## src/rtl/line_code_pkg.sv

```systemverilog
// Shared types and the half-bit symbol rule for the serial line encoder.
// The symbol rule is pure combinational logic; it depends on the bit and the level at the start of the bit.
package line_code_pkg;

  typedef enum logic [1:0] {
    LC_THOMAS = 2'b00,
    LC_IEEE   = 2'b01,
    LC_DIFF   = 2'b10,
    LC_NRZI   = 2'b11
  } line_mode_t;

  typedef enum logic [1:0] {
    IDLE   = 2'b00,
    FIRST  = 2'b01,
    SECOND = 2'b10
  } fsm_state_t;

  // level is the line level at the end of the previous bit
  function automatic logic half_symbol(input line_mode_t mode, input logic b,
                                       input logic level, input logic second);
    logic r;
    r = 1'b0;
    case (mode)
      LC_THOMAS: r = second ? ~b : b;
      LC_IEEE:   r = second ? b : ~b;
      LC_DIFF:   r = second ? (level ^ b) : (level ^ ~b);
      LC_NRZI:   r = level ^ b;
      default:   r = 1'b0;
    endcase
    return r;
  endfunction

endpackage

```

## src/rtl/line_code_encoder_if.sv

```systemverilog
// Word-in / line-out bundle of the line encoder: word handshake from the source, line signals to the driver.
// slave is the encoder side, master is the transmit source / line-driver side.
interface line_code_encoder_if #(parameter int DATA_W = 8);
  logic [1:0]        mode;
  logic [DATA_W-1:0] s_data;
  logic              s_valid;
  logic              s_ready;
  logic              line_out;
  logic              line_en;
  logic              done;

  modport master (
    output mode, s_data, s_valid,
    input  s_ready, line_out, line_en, done
  );

  modport slave (
    input  mode, s_data, s_valid,
    output s_ready, line_out, line_en, done
  );
endinterface

```

## src/rtl/half_bit_timer.sv

```systemverilog
// Counts HALF_DIV cycles while run is high; tick marks the final cycle of each half-bit.
// Held at zero while idle so the first half after an accept always gets its full length.
module half_bit_timer #(
  parameter int HALF_DIV = 1
) (
  input  logic clock,
  input  logic reset,
  input  logic run,
  output logic tick
);
  localparam int CNT_W = (HALF_DIV > 1) ? $clog2(HALF_DIV) : 1;

  logic [CNT_W-1:0] cnt;

  assign tick = run && (cnt == CNT_W'(HALF_DIV - 1));

  always_ff @(posedge clock) begin
    if (reset || !run || tick) begin
      cnt <= '0;
    end else begin
      cnt <= cnt + 1'b1;
    end
  end
endmodule

```

## src/rtl/line_code_encoder.sv

```systemverilog
// Serialises accepted words into two half-bit symbols per bit; first half on line_out the cycle after accept.
// s_ready is high only in IDLE or the final cycle of a word, so back-to-back words run without a gap.
module line_code_encoder
  import line_code_pkg::*;
#(
  parameter int DATA_W    = 8,
  parameter int HALF_DIV  = 1,
  parameter int MSB_FIRST = 1
) (
  input logic               clock,
  input logic               reset,
  line_code_encoder_if.slave bus
);
  localparam int IDX_W = (DATA_W > 1) ? $clog2(DATA_W) : 1;

  fsm_state_t        state, state_nx;
  logic [DATA_W-1:0] shreg, shreg_nx, shifted;
  logic [IDX_W-1:0]  bit_idx, bit_idx_nx;
  line_mode_t        mode_q, mode_nx, in_mode;
  logic              level, level_nx;
  logic              line_q, line_nx;
  logic              tick, last_bit, end_word, ready, accept;

  function automatic logic lead_bit(input logic [DATA_W-1:0] w);
    return (MSB_FIRST != 0) ? w[DATA_W-1] : w[0];
  endfunction

  half_bit_timer #(.HALF_DIV(HALF_DIV)) u_timer (
    .clock (clock),
    .reset (reset),
    .run   (state != IDLE),
    .tick  (tick)
  );

  assign in_mode  = line_mode_t'(bus.mode);
  assign shifted  = (MSB_FIRST != 0) ? (shreg << 1) : (shreg >> 1);
  assign last_bit = (bit_idx == IDX_W'(DATA_W - 1));
  assign end_word = (state == SECOND) && tick && last_bit;
  assign ready    = !reset && ((state == IDLE) || end_word);
  assign accept   = bus.s_valid && ready;

  assign bus.s_ready  = ready;
  assign bus.done     = end_word && !reset;
  assign bus.line_out = line_q;
  assign bus.line_en  = (state != IDLE);

  always_comb begin
    state_nx   = state;
    shreg_nx   = shreg;
    bit_idx_nx = bit_idx;
    mode_nx    = mode_q;
    level_nx   = level;
    line_nx    = line_q;
    case (state)
      IDLE: ;
      FIRST: begin
        if (tick) begin
          state_nx = SECOND;
          line_nx  = half_symbol(mode_q, lead_bit(shreg), level, 1'b1);
        end
      end
      SECOND: begin
        if (tick && !last_bit) begin
          state_nx   = FIRST;
          shreg_nx   = shifted;
          bit_idx_nx = bit_idx + 1'b1;
          level_nx   = line_q;
          line_nx    = half_symbol(mode_q, lead_bit(shifted), line_q, 1'b0);
        end else if (tick) begin
          state_nx   = IDLE;
          bit_idx_nx = '0;
          // Manchester codes return to zero; level-based codes hold the line
          line_nx    = ((mode_q == LC_DIFF) || (mode_q == LC_NRZI)) ? line_q : 1'b0;
        end
      end
      default: state_nx = IDLE;
    endcase
    if (accept) begin
      state_nx   = FIRST;
      shreg_nx   = bus.s_data;
      bit_idx_nx = '0;
      mode_nx    = in_mode;
      level_nx   = line_q;
      line_nx    = half_symbol(in_mode, lead_bit(bus.s_data), line_q, 1'b0);
    end
  end

  always_ff @(posedge clock) begin
    if (reset) begin
      state   <= IDLE;
      shreg   <= '0;
      bit_idx <= '0;
      mode_q  <= LC_THOMAS;
      level   <= 1'b0;
      line_q  <= 1'b0;
    end else begin
      state   <= state_nx;
      shreg   <= shreg_nx;
      bit_idx <= bit_idx_nx;
      mode_q  <= mode_nx;
      level   <= level_nx;
      line_q  <= line_nx;
    end
  end
endmodule

```

## src/flat_wrapper.sv

```systemverilog
// flat-port wrapper written by rule: the top's interface ports become plain ports
module line_code_encoder_flat import line_code_pkg::*;
#(
  parameter int DATA_W    = 8,
  parameter int HALF_DIV  = 1,
  parameter int MSB_FIRST = 1
)
  (clock, reset, bus_mode, bus_s_data, bus_s_valid, bus_s_ready, bus_line_out, bus_line_en, bus_done);
  line_code_encoder_if #(.DATA_W(DATA_W)) bus_i ();
  input logic clock;
  input logic reset;
  input wire logic [$bits(bus_i.mode)-1:0] bus_mode;
  input wire logic [$bits(bus_i.s_data)-1:0] bus_s_data;
  input wire logic [$bits(bus_i.s_valid)-1:0] bus_s_valid;
  output wire logic [$bits(bus_i.s_ready)-1:0] bus_s_ready;
  output wire logic [$bits(bus_i.line_out)-1:0] bus_line_out;
  output wire logic [$bits(bus_i.line_en)-1:0] bus_line_en;
  output wire logic [$bits(bus_i.done)-1:0] bus_done;
  assign bus_i.mode = bus_mode;
  assign bus_i.s_data = bus_s_data;
  assign bus_i.s_valid = bus_s_valid;
  assign bus_s_ready = bus_i.s_ready;
  assign bus_line_out = bus_i.line_out;
  assign bus_line_en = bus_i.line_en;
  assign bus_done = bus_i.done;
  line_code_encoder #(.DATA_W(DATA_W), .HALF_DIV(HALF_DIV), .MSB_FIRST(MSB_FIRST)) u_core (.clock(clock), .reset(reset), .bus(bus_i));
endmodule
```

## config.mk

```make
export PLATFORM = ihp-sg13g2
export DESIGN_NAME = line_code_encoder_flat
export DESIGN_NICKNAME = d
export VERILOG_FILES = /design/src/rtl/line_code_pkg.sv /design/src/rtl/line_code_encoder_if.sv /design/src/rtl/half_bit_timer.sv /design/src/rtl/line_code_encoder.sv /design/src/flat_wrapper.sv
export SDC_FILE = /design/constraint.sdc
export NUM_CORES = 1
export LEC_CHECK = 0
export BUFFER_PORTS_ARGS = -buffer_cell sg13g2_buf_4
export CORE_MARGIN = 22
export CORE_UTILIZATION = 43
export DETAILED_ROUTE_END_ITERATION = 8
export SLEW_MARGIN = 20
export SYNTH_ARGS = -nofsm -noshare
export SYNTH_HDL_FRONTEND = slang
export SYNTH_SLANG_ARGS = --single-unit
```

## constraint.sdc

```tcl
create_clock -name clock -period 1.4 [get_ports clock]
set_input_delay 0.14 -clock clock [delete_from_list [all_inputs] [get_ports clock]]
set_output_delay 0.14 -clock clock [all_outputs]
set_load 0.01 [all_outputs]
```

==> impl_table.tex, run 1 <==
\begin{tabular}{lr}
\hline
Metric & Value \\
\hline
\multicolumn{2}{l}{\textbf{CTS}} \\
\quad Post-CTS Setup Repair Bufs & 0 \\
\quad Buffer cell driving the clock tree root & buf\_2 \\
\quad Quantity of hold-fixing buffers added after cts & 0 \\
\quad Worst-skew pair later-pin latency & around 0.20 ns \\
\quad TritonCTS clock tree & built \\
\quad Worst-path clk slew & roughly 0.060 ns \\
\quad Cells resized by post-CTS repair & 0 \\
\quad Longest Clk Path Bufs & 2 \\
\quad CTS H-Tree Depth & 2 \\
\quad Total CTS buffers & 5 \\
\quad CTS Sinks & 18 \\
\multicolumn{2}{l}{\textbf{Timing}} \\
\quad Max Transition Viols Final & 0 \\
\quad Relative slew margins & around nine tenths \\
\quad Final Hold Violating Endpoints & 0 \\
\quad Unrepaired setup endpoints after global routing & false \\
\quad Final TNS setup & 0 ns \\
\quad Largest clock skew in the final design & $\sim$0.0029 ns \\
\quad Number of max-fanout violations in the final report & 0 \\
\quad Total of endpoints with negative setup slack in the final report & 0 \\
\quad Tmin final & around 1.2 ns \\
\quad Least-Margin Pin Slew & around 0.24 ns \\
\quad Achievable frequency & about 0.83 GHz \\
\quad Crit share post-route & around 87\% \\
\multicolumn{2}{l}{\textbf{Floorplanning}} \\
\quad Effective utilization at floorplan & 44.9\% \\
\quad Total number of placement rows & 17 \\
\quad I/O Pins & 17 \\
\quad Tap cells & 0 \\
\quad Die Height & $\sim$110 um \\
\quad Die Width & between 100 and 150 um \\
\quad Die area & 0.0123 sq mm \\
\quad Core Box Area & about 0.0043 sq mm \\
\multicolumn{2}{l}{\textbf{Routing}} \\
\quad Via density per instance & $\sim$5.6 \\
\quad Post-DRT Antenna Nets & 0 \\
\quad Total vias in the final route & 919 \\
\quad Metal4 routed wirelength & $\sim$75 um \\
\quad Number of DRC markers in iteration 0 & 60 \\
\quad Wire length the detailed router placed on Metal2 & approximately 1800 um \\
\quad Metal3 Wirelength & between 1000 and 1500 um \\
\quad Avg WL per Cell & 20.6 um \\
\quad Routed WL & 3350 um \\
\quad Remaining routing DRC violations & 0 \\
\quad Detailed-router iteration count before antenna repair & 4 \\
\multicolumn{2}{l}{\textbf{Critical path}} \\
\quad Reg-to-Reg Start & u\_core.bit\_idx[0] \\
\quad R2R Path End & u\_core.shreg[7] \\
\quad Worst setup path category & reg2reg \\
\quad Reg2reg setup slack & around 0.19 ns \\
\quad Critical path launch point type & register \\
\quad Endpoint kind of the worst setup timing path & register \\
\quad Logic depth of the worst register-to-register path & 6 \\
\quad Crit path max fanout & 6 \\
\quad Endpoint required time on the critical path & roughly 1.5 ns \\
\quad Data arrival time of the critical path & 1.27 ns \\
\multicolumn{2}{l}{\textbf{Finish}} \\
\quad Final layout net count & 176 \\
\quad Proportion of layout cells with a drive suffix above 1 & between 10\% and 20\% \\
\quad Synthesis-to-layout area growth & 20.2\% \\
\quad Antenna cells & 0 \\
\quad Final non-filler cell total & 163 \\
\quad Cell area after layout & $\sim$0.0023 sq mm \\
\multicolumn{2}{l}{\textbf{Placement}} \\
\quad Cells after DPL & 155 \\
\quad Instance area after placement & about 0.0022 sq mm \\
\quad Placer's final routability congestion estimate & between 0.5 and 0.6 \\
\quad Count of port buffers added during placement & 16 \\
\quad Detailed-placement wirelength estimate & around 2700 um \\
\multicolumn{2}{l}{\textbf{Yosys}} \\
\quad Leading post-synthesis cells by cell area & dfrbpq\_1 (46\%), a221oi\_1 (6.1\%), nor2b\_1 (4.7\%) \\
\quad Mean cell area of the mapped netlist & 16.1 sq um \\
\quad Count of yosys warnings during synthesis & 1 \\
\quad Mapped cell area & around 0.0019 sq mm \\
\quad Share of the synthesized area in the top cell type & between 40\% and 50\% \\
\quad Most frequent cells after synthesis & dfrbpq\_1 (18), nor2\_1 (10), nor2b\_1 (10), nor3\_1 (10) \\
\quad Most instantiated library cell after synthesis & dfrbpq\_1 \\
\quad Number of synthesized register bits & 18 \\
\quad Most common flop cell mapped by yosys & dfrbpq\_1 \\
\quad Distinct cell type count after synthesis & 31 \\
\quad Sequential element share of the synthesized area & between 40\% and 50\% \\
\quad Count of mapped cells out of synthesis & $\sim$120 \\
\quad Cell accounting for the most synthesized area & dfrbpq\_1 \\
\multicolumn{2}{l}{\textbf{Pwr}} \\
\quad Leakage power total & approximately 130 nW \\
\quad P per Cell Area & between 400 and 500 mW/mm\^{}2 \\
\quad Max VDD drop & between 0.005 and 0.006 V \\
\multicolumn{2}{l}{\textbf{GRT}} \\
\quad Overflow left after global routing & 0 \\
\quad Number of antenna violations at the first check in global routing & 0 \\
\quad Largest net degree at the start of global routing & 9 \\
\quad Overall track demand over capacity in global routing & roughly 4.2\% \\
\quad First-pass GRT wire length & about 5600 um \\
\quad Number of global-route vias before repair & between 900 and 1k \\
\multicolumn{2}{l}{\textbf{Hold path}} \\
\quad Number of cells on the worst hold path & 2 \\
\quad Worst Hold Endpoint & u\_core.shreg[0] \\
\quad Class of the tightest hold or removal check & in2reg \\
\quad Launch point of the worst hold path & reset \\
\multicolumn{2}{l}{\textbf{Run status}} \\
\quad Result of the run & completed \\
\multicolumn{2}{l}{\textbf{Run}} \\
\quad Max-cap violations & 0 \\
\hline
\end{tabular}
[worst max path at each step]
stage                      startpoint              end  slack [ns]  depth (start not counted)
CTS                 u_core.bit_idx[0]      bus_s_ready        0.13                          4
finish              u_core.bit_idx[0]  u_core.shreg[7]        0.19                          6
floorplan           u_core.bit_idx[0]     u_core.level        0.35                          7
global route        u_core.bit_idx[0]  u_core.shreg[1]        0.03                          6
global placement    u_core.bit_idx[0]  u_core.shreg[6]        0.16                          6
detailed placement  u_core.bit_idx[0]  u_core.shreg[6]        0.16                          6
[where the power goes]
group	switching, W	internal, W	total (W)
Sequential	0.0000171	0.000729	0.000746
Combinational	0.0000652	0.0000722	0.000137
Clock	0.000117	0.0000752	0.000192
Total	0.000199	0.000876	0.00108
[flip-flops by register name (all words and copies together) (netlist names)]
signal               count
u_core.state             2
u_core.bus.line_out      1
u_core.level             1
u_core.bit_idx           3
u_core.mode_q            2
u_core.u_timer.cnt       1
u_core.shreg             8
[layer usage]
| layer | vias up | part of all wire, % | GRT usage [%] |
|---|---|---|---|
| Metal1 | 495 | - | - |
| Metal2 | 408 | 55 | 10.9 |
| Metal3 | 16 | 43 | 6.52 |
| Metal4 | 0 | 2.2 | 0 |
| Metal5 | - | 0 | 0 |
[kinds of logic after synthesis]
| family | count (synthesis) | share of synthesized area, % |
|---|---|---|
| AND/OR/NAND/NOR | 60 | 28.2 |
| AO/OA/AOI/OAI | 22 | 13.3 |
| XOR/XNOR | 7 | 5.31 |
| buffers and inverters | 10 | 6.36 |
| other | 2 | 0.759 |
| flip-flops | 18 | 46.1 |
[cell type report]
| class | count | area, sq um |
|---|---|---|
| clock buffers | 5 | 45.4 |
| inverters | 4 | 21.8 |
| tie cells | 19 | 138 |
| fillers | 256 | 1960 |
| flip-flops and latches | 18 | 882 |
| multi-input cells | 89 | 894 |
| clock inverters | 2 | 10.9 |
| repair buffers | 26 | 307 |
[worst max-delay path: stages (launching register included)]
cell      delay (ns)
dfrbpq_1        0.23
nand3_1         0.18
o21ai_1         0.18
buf_2           0.12
buf_1           0.13
a221oi_1        0.11
nor3_1          0.11
[stage by stage]
stage          hold WS, ns  utilization [%]  total power (W)  worst slack (ns)
2_1_floorplan        0.236                -         0.000847             0.350
3_3_place_gp         0.283             52.5         0.000891             0.156
3_5_place_dp         0.290             52.5         0.000893             0.159
4_1_cts             0.0721             53.8          0.00108             0.131
5_1_grt             0.0513             54.0          0.00113            0.0259
6_report            0.0813             54.0          0.00108             0.188
[layout by cell type (no fill, tap or decap), types with 2 or more instances in the layout]
cell / netlist / routed
nor2_1: 10 / 10
nand3_1: 6 / 6
nor4_1: 2 / 2
o21ai_1: 7 / 7
tiehi: 1 / 18
a21oi_1: 4 / 4
inv_1: 4 / 6
buf_4: 3 / 16
buf_2: 1 / 6
xnor2_1: 5 / 5
nor2b_1: 10 / 10
nand2b_1: 4 / 4
a221oi_1: 8 / 8
nand2_1: 8 / 8
or2_1: 2 / 2
dfrbpq_1: 18 / 18
buf_1: 0 / 9
nor3_1: 10 / 10
xor2_1: 2 / 2
Note: power is estimated with default switching activity, not from simulation.
==> run 2: changes to the inputs <==
- GPL_TIMING_DRIVEN: default -> 1
- PLACE_DENSITY: default -> 0.66
- clock period: 1.4 -> 0.99 ns (I/O delays scaled with it)
==> run 2 against run 1 <==
Effect of this change:
- the flow now finishes with violations (negative setup slack)
- combinational power grew 71%
- utilization grew 5.3 points
- non-clock buffer count grew 18
- critical path depth shrank 1
- wire length grew 4.0%
- via count grew 5.2%
- global-route usage is essentially flat
- worst setup slack lost 0.23 ns
- clock-buffer cell count grew 1
- first-iteration DRC count shrank 15%
- total power grew 45%
==> impl_table.tex, run 2 (synthesis results as in run 1) <==
\begin{tabular}{lr}
\hline
Metric & Value \\
\hline
\multicolumn{2}{l}{\textbf{Run status}} \\
\quad Result of the run & complete, but fails checks \\
\quad Violations in the final reports & negative setup slack \\
\multicolumn{2}{l}{\textbf{Floorplanning}} \\
\quad Core Box Area & 0.00426 sq mm \\
\quad Effective utilization at floorplan & about 45\% \\
\quad I/O Pins & 17 \\
\quad Die area & $\sim$0.012 sq mm \\
\quad Total number of placement rows & 17 \\
\quad Tap cells & 0 \\
\quad Die Height & $\sim$110 um \\
\quad Die Width & 111 um \\
\multicolumn{2}{l}{\textbf{Placement}} \\
\quad Worst setup slack before clock tree synthesis & just under 0.007 ns \\
\quad Detailed-placement wirelength estimate & 2790 um \\
\quad Placer's final routability congestion estimate & 0.498 \\
\quad Instance area after placement & 0.00232 sq mm \\
\quad Count of port buffers added during placement & 16 \\
\multicolumn{2}{l}{\textbf{Timing}} \\
\quad Total of endpoints with negative setup slack in the final report & 12 \\
\quad Relative slew margins & around nine tenths \\
\quad Max Transition Viols Final & 0 \\
\quad Hold Worst Slack & around 0.064 ns \\
\quad Final WS setup & -0.0426 ns \\
\quad Crit share post-route & 104\% \\
\quad Number of max-fanout violations in the final report & 0 \\
\quad Achievable frequency & 0.968 GHz \\
\quad Final Hold Violating Endpoints & 0 \\
\quad Tmin final & roughly 1.0 ns \\
\quad Least-Margin Pin Slew & between 0.2 and 0.25 ns \\
\quad Largest clock skew in the final design & between 0.009 and 0.01 ns \\
\quad Unrepaired setup endpoints after global routing & true \\
\multicolumn{2}{l}{\textbf{GRT}} \\
\quad Number of antenna violations at the first check in global routing & 0 \\
\quad Overflow left after global routing & 0 \\
\quad Overall track demand over capacity in global routing & under 10\% \\
\quad First-pass GRT wire length & roughly 5700 um \\
\quad Number of global-route vias before repair & slightly below 1k \\
\quad Largest net degree at the start of global routing & 9 \\
\multicolumn{2}{l}{\textbf{Finish}} \\
\quad Fill cell total of the finished layout & between 200 and 250 \\
\quad Cell area after layout & around 0.0025 sq mm \\
\quad Biggest regs & u\_core.shreg: 8 flops, u\_core.bit\_idx: 3 flops \\
\quad Multi-input gate area & 938 sq um \\
\quad Largest register by flop count & u\_core.shreg \\
\quad Number of flip-flops in the largest register & 8 \\
\quad Antenna cells & 0 \\
\quad Synthesis-to-layout area growth & 32.1\% \\
\quad Top library cells by usage in the layout, fill and taps aside & buf\_1 (20), tiehi (18), buf\_4 (15) \\
\quad Area used by sequential logic in the layout & roughly 890 sq um \\
\quad Proportion of layout cells with a drive suffix above 1 & roughly a quarter \\
\quad Commonest non-fill, non-tap cell in the layout & buf\_1 \\
\quad Final layout net count & 194 \\
\multicolumn{2}{l}{\textbf{Run}} \\
\quad Max-cap violations & 0 \\
\multicolumn{2}{l}{\textbf{CTS}} \\
\quad Longest Clk Path Bufs & 2 \\
\quad TritonCTS clock tree & built \\
\quad Worst-path clk slew & roughly 0.06 ns \\
\quad CTS H-Tree Depth & 2 \\
\quad Quantity of hold-fixing buffers added after cts & 0 \\
\quad Worst-skew pair later-pin latency & around 0.19 ns \\
\quad Buffer cell driving the clock tree root & buf\_2 \\
\quad CTS Sinks & 18 \\
\quad Total CTS buffers & 5 \\
\multicolumn{2}{l}{\textbf{Routing}} \\
\quad Via density per instance & between 5 and 6 \\
\quad Avg WL per Cell & roughly 19 um \\
\quad Post-DRT Antenna Nets & 0 \\
\quad Remaining routing DRC violations & 0 \\
\quad Routed WL & roughly 3500 um \\
\quad Total vias in the final route & just under 1k \\
\quad Detailed-router iteration count before antenna repair & 4 \\
\quad Number of DRC markers in iteration 0 & 51 \\
\multicolumn{2}{l}{\textbf{Critical path}} \\
\quad Data arrival time of the critical path & 0.93 ns \\
\quad Critical path launch point type & register \\
\quad Endpoint required time on the critical path & around 0.89 ns \\
\quad Endpoint kind of the worst setup timing path & output pin \\
\quad Crit path max fanout & 4 \\
\quad Worst setup path category & reg2out \\
\multicolumn{2}{l}{\textbf{Pwr}} \\
\quad Max VDD drop & 0.00344 V \\
\quad P per Cell Area & 617 mW/mm\^{}2 \\
\quad Leakage power total & 122 nW \\
\multicolumn{2}{l}{\textbf{Hold path}} \\
\quad Class of the tightest hold or removal check & in2reg \\
\hline
\end{tabular}
run 2: cell count changes in the layout (fill, tap and decap cells not counted), moves of 2 or more:
| cell | delta |
|---|---|
| buf_1 | +11 |
| buf_2 | +7 |
| dfrbpq_1 | -4 |
| dfrbpq_2 | +4 |
| buf_8 | +2 |
| nand2_1 | -2 |
| nand2_2 | +2 |
run 2: layout make-up:
cell class	instances	area share, %
Timing Repair Buffer	44	18.8
Tie cell	19	5.46
Sequential cell	18	35.2
Multi-Input combinational cell	89	37.1
Clock buffer	6	2.08
Clock inverter	2	0.431
Inverter	4	0.862
run 2: power breakdown:
| group | internal, W | total, W | switching, W |
|---|---|---|---|
| clock network | 0.000117 | 0.000272 | 0.000154 |
| registers | 0.00103 | 0.00105 | 0.0000194 |
| logic | 0.000125 | 0.000234 | 0.000109 |
run 2: through the flow:
step / setup TNS (ns) / power, W / instances / utilization (%)
final: -0.301 / 0.00156 / 182 / 59.3
after global routing: -1.57 / 0.00162 / 182 / 59.3
after floorplan: -0.0314 / 0.00120 / 136 / -
after detailed placement: 0 / 0.00128 / 165 / 54.6
after global placement: 0 / 0.00127 / 165 / 54.6
after CTS: -0.304 / 0.00156 / 179 / 58.1
run 2: repair_timing:
item / in CTS / in global routing
pin swaps: 5 / 3
setup buffers: 6 / 3
endpoints found under the setup margin: 5 / 17
gates resized for setup: 6 / 8
run 2: routing by layer:
metal / GRT usage [%] / wire, um / up-vias / part of all wire, %
Metal1: - / - / 533 / -
Metal2: 11.4 / 1920 / 404 / 55
Metal3: 6.02 / 1390 / 30 / 40
Metal4: 0.396 / 184 / 0 / 5.3
Metal5: 0 / 0 / - / 0
run 2: worst max-delay path, stage by stage, from the launching register on:
cell and delay, ns:
dfrbpq_2 0.20, nand3_1 0.10, o21ai_1 0.12, buf_2 0.11
nor2b_2 0.12, buf_8 0.09
run 2: worst paths after layout:
path | cells past startpoint | slack (ns) | to | start
max reg2reg | 8 | -0.04 | u_core.shreg[0] | u_core.bit_idx[0]
min | 2 | 0.06 | u_core.shreg[0] | reset
max | 5 | -0.04 | bus_s_ready | u_core.bit_idx[0]
min reg2reg | 2 | 0.32 | u_core.level | u_core.level
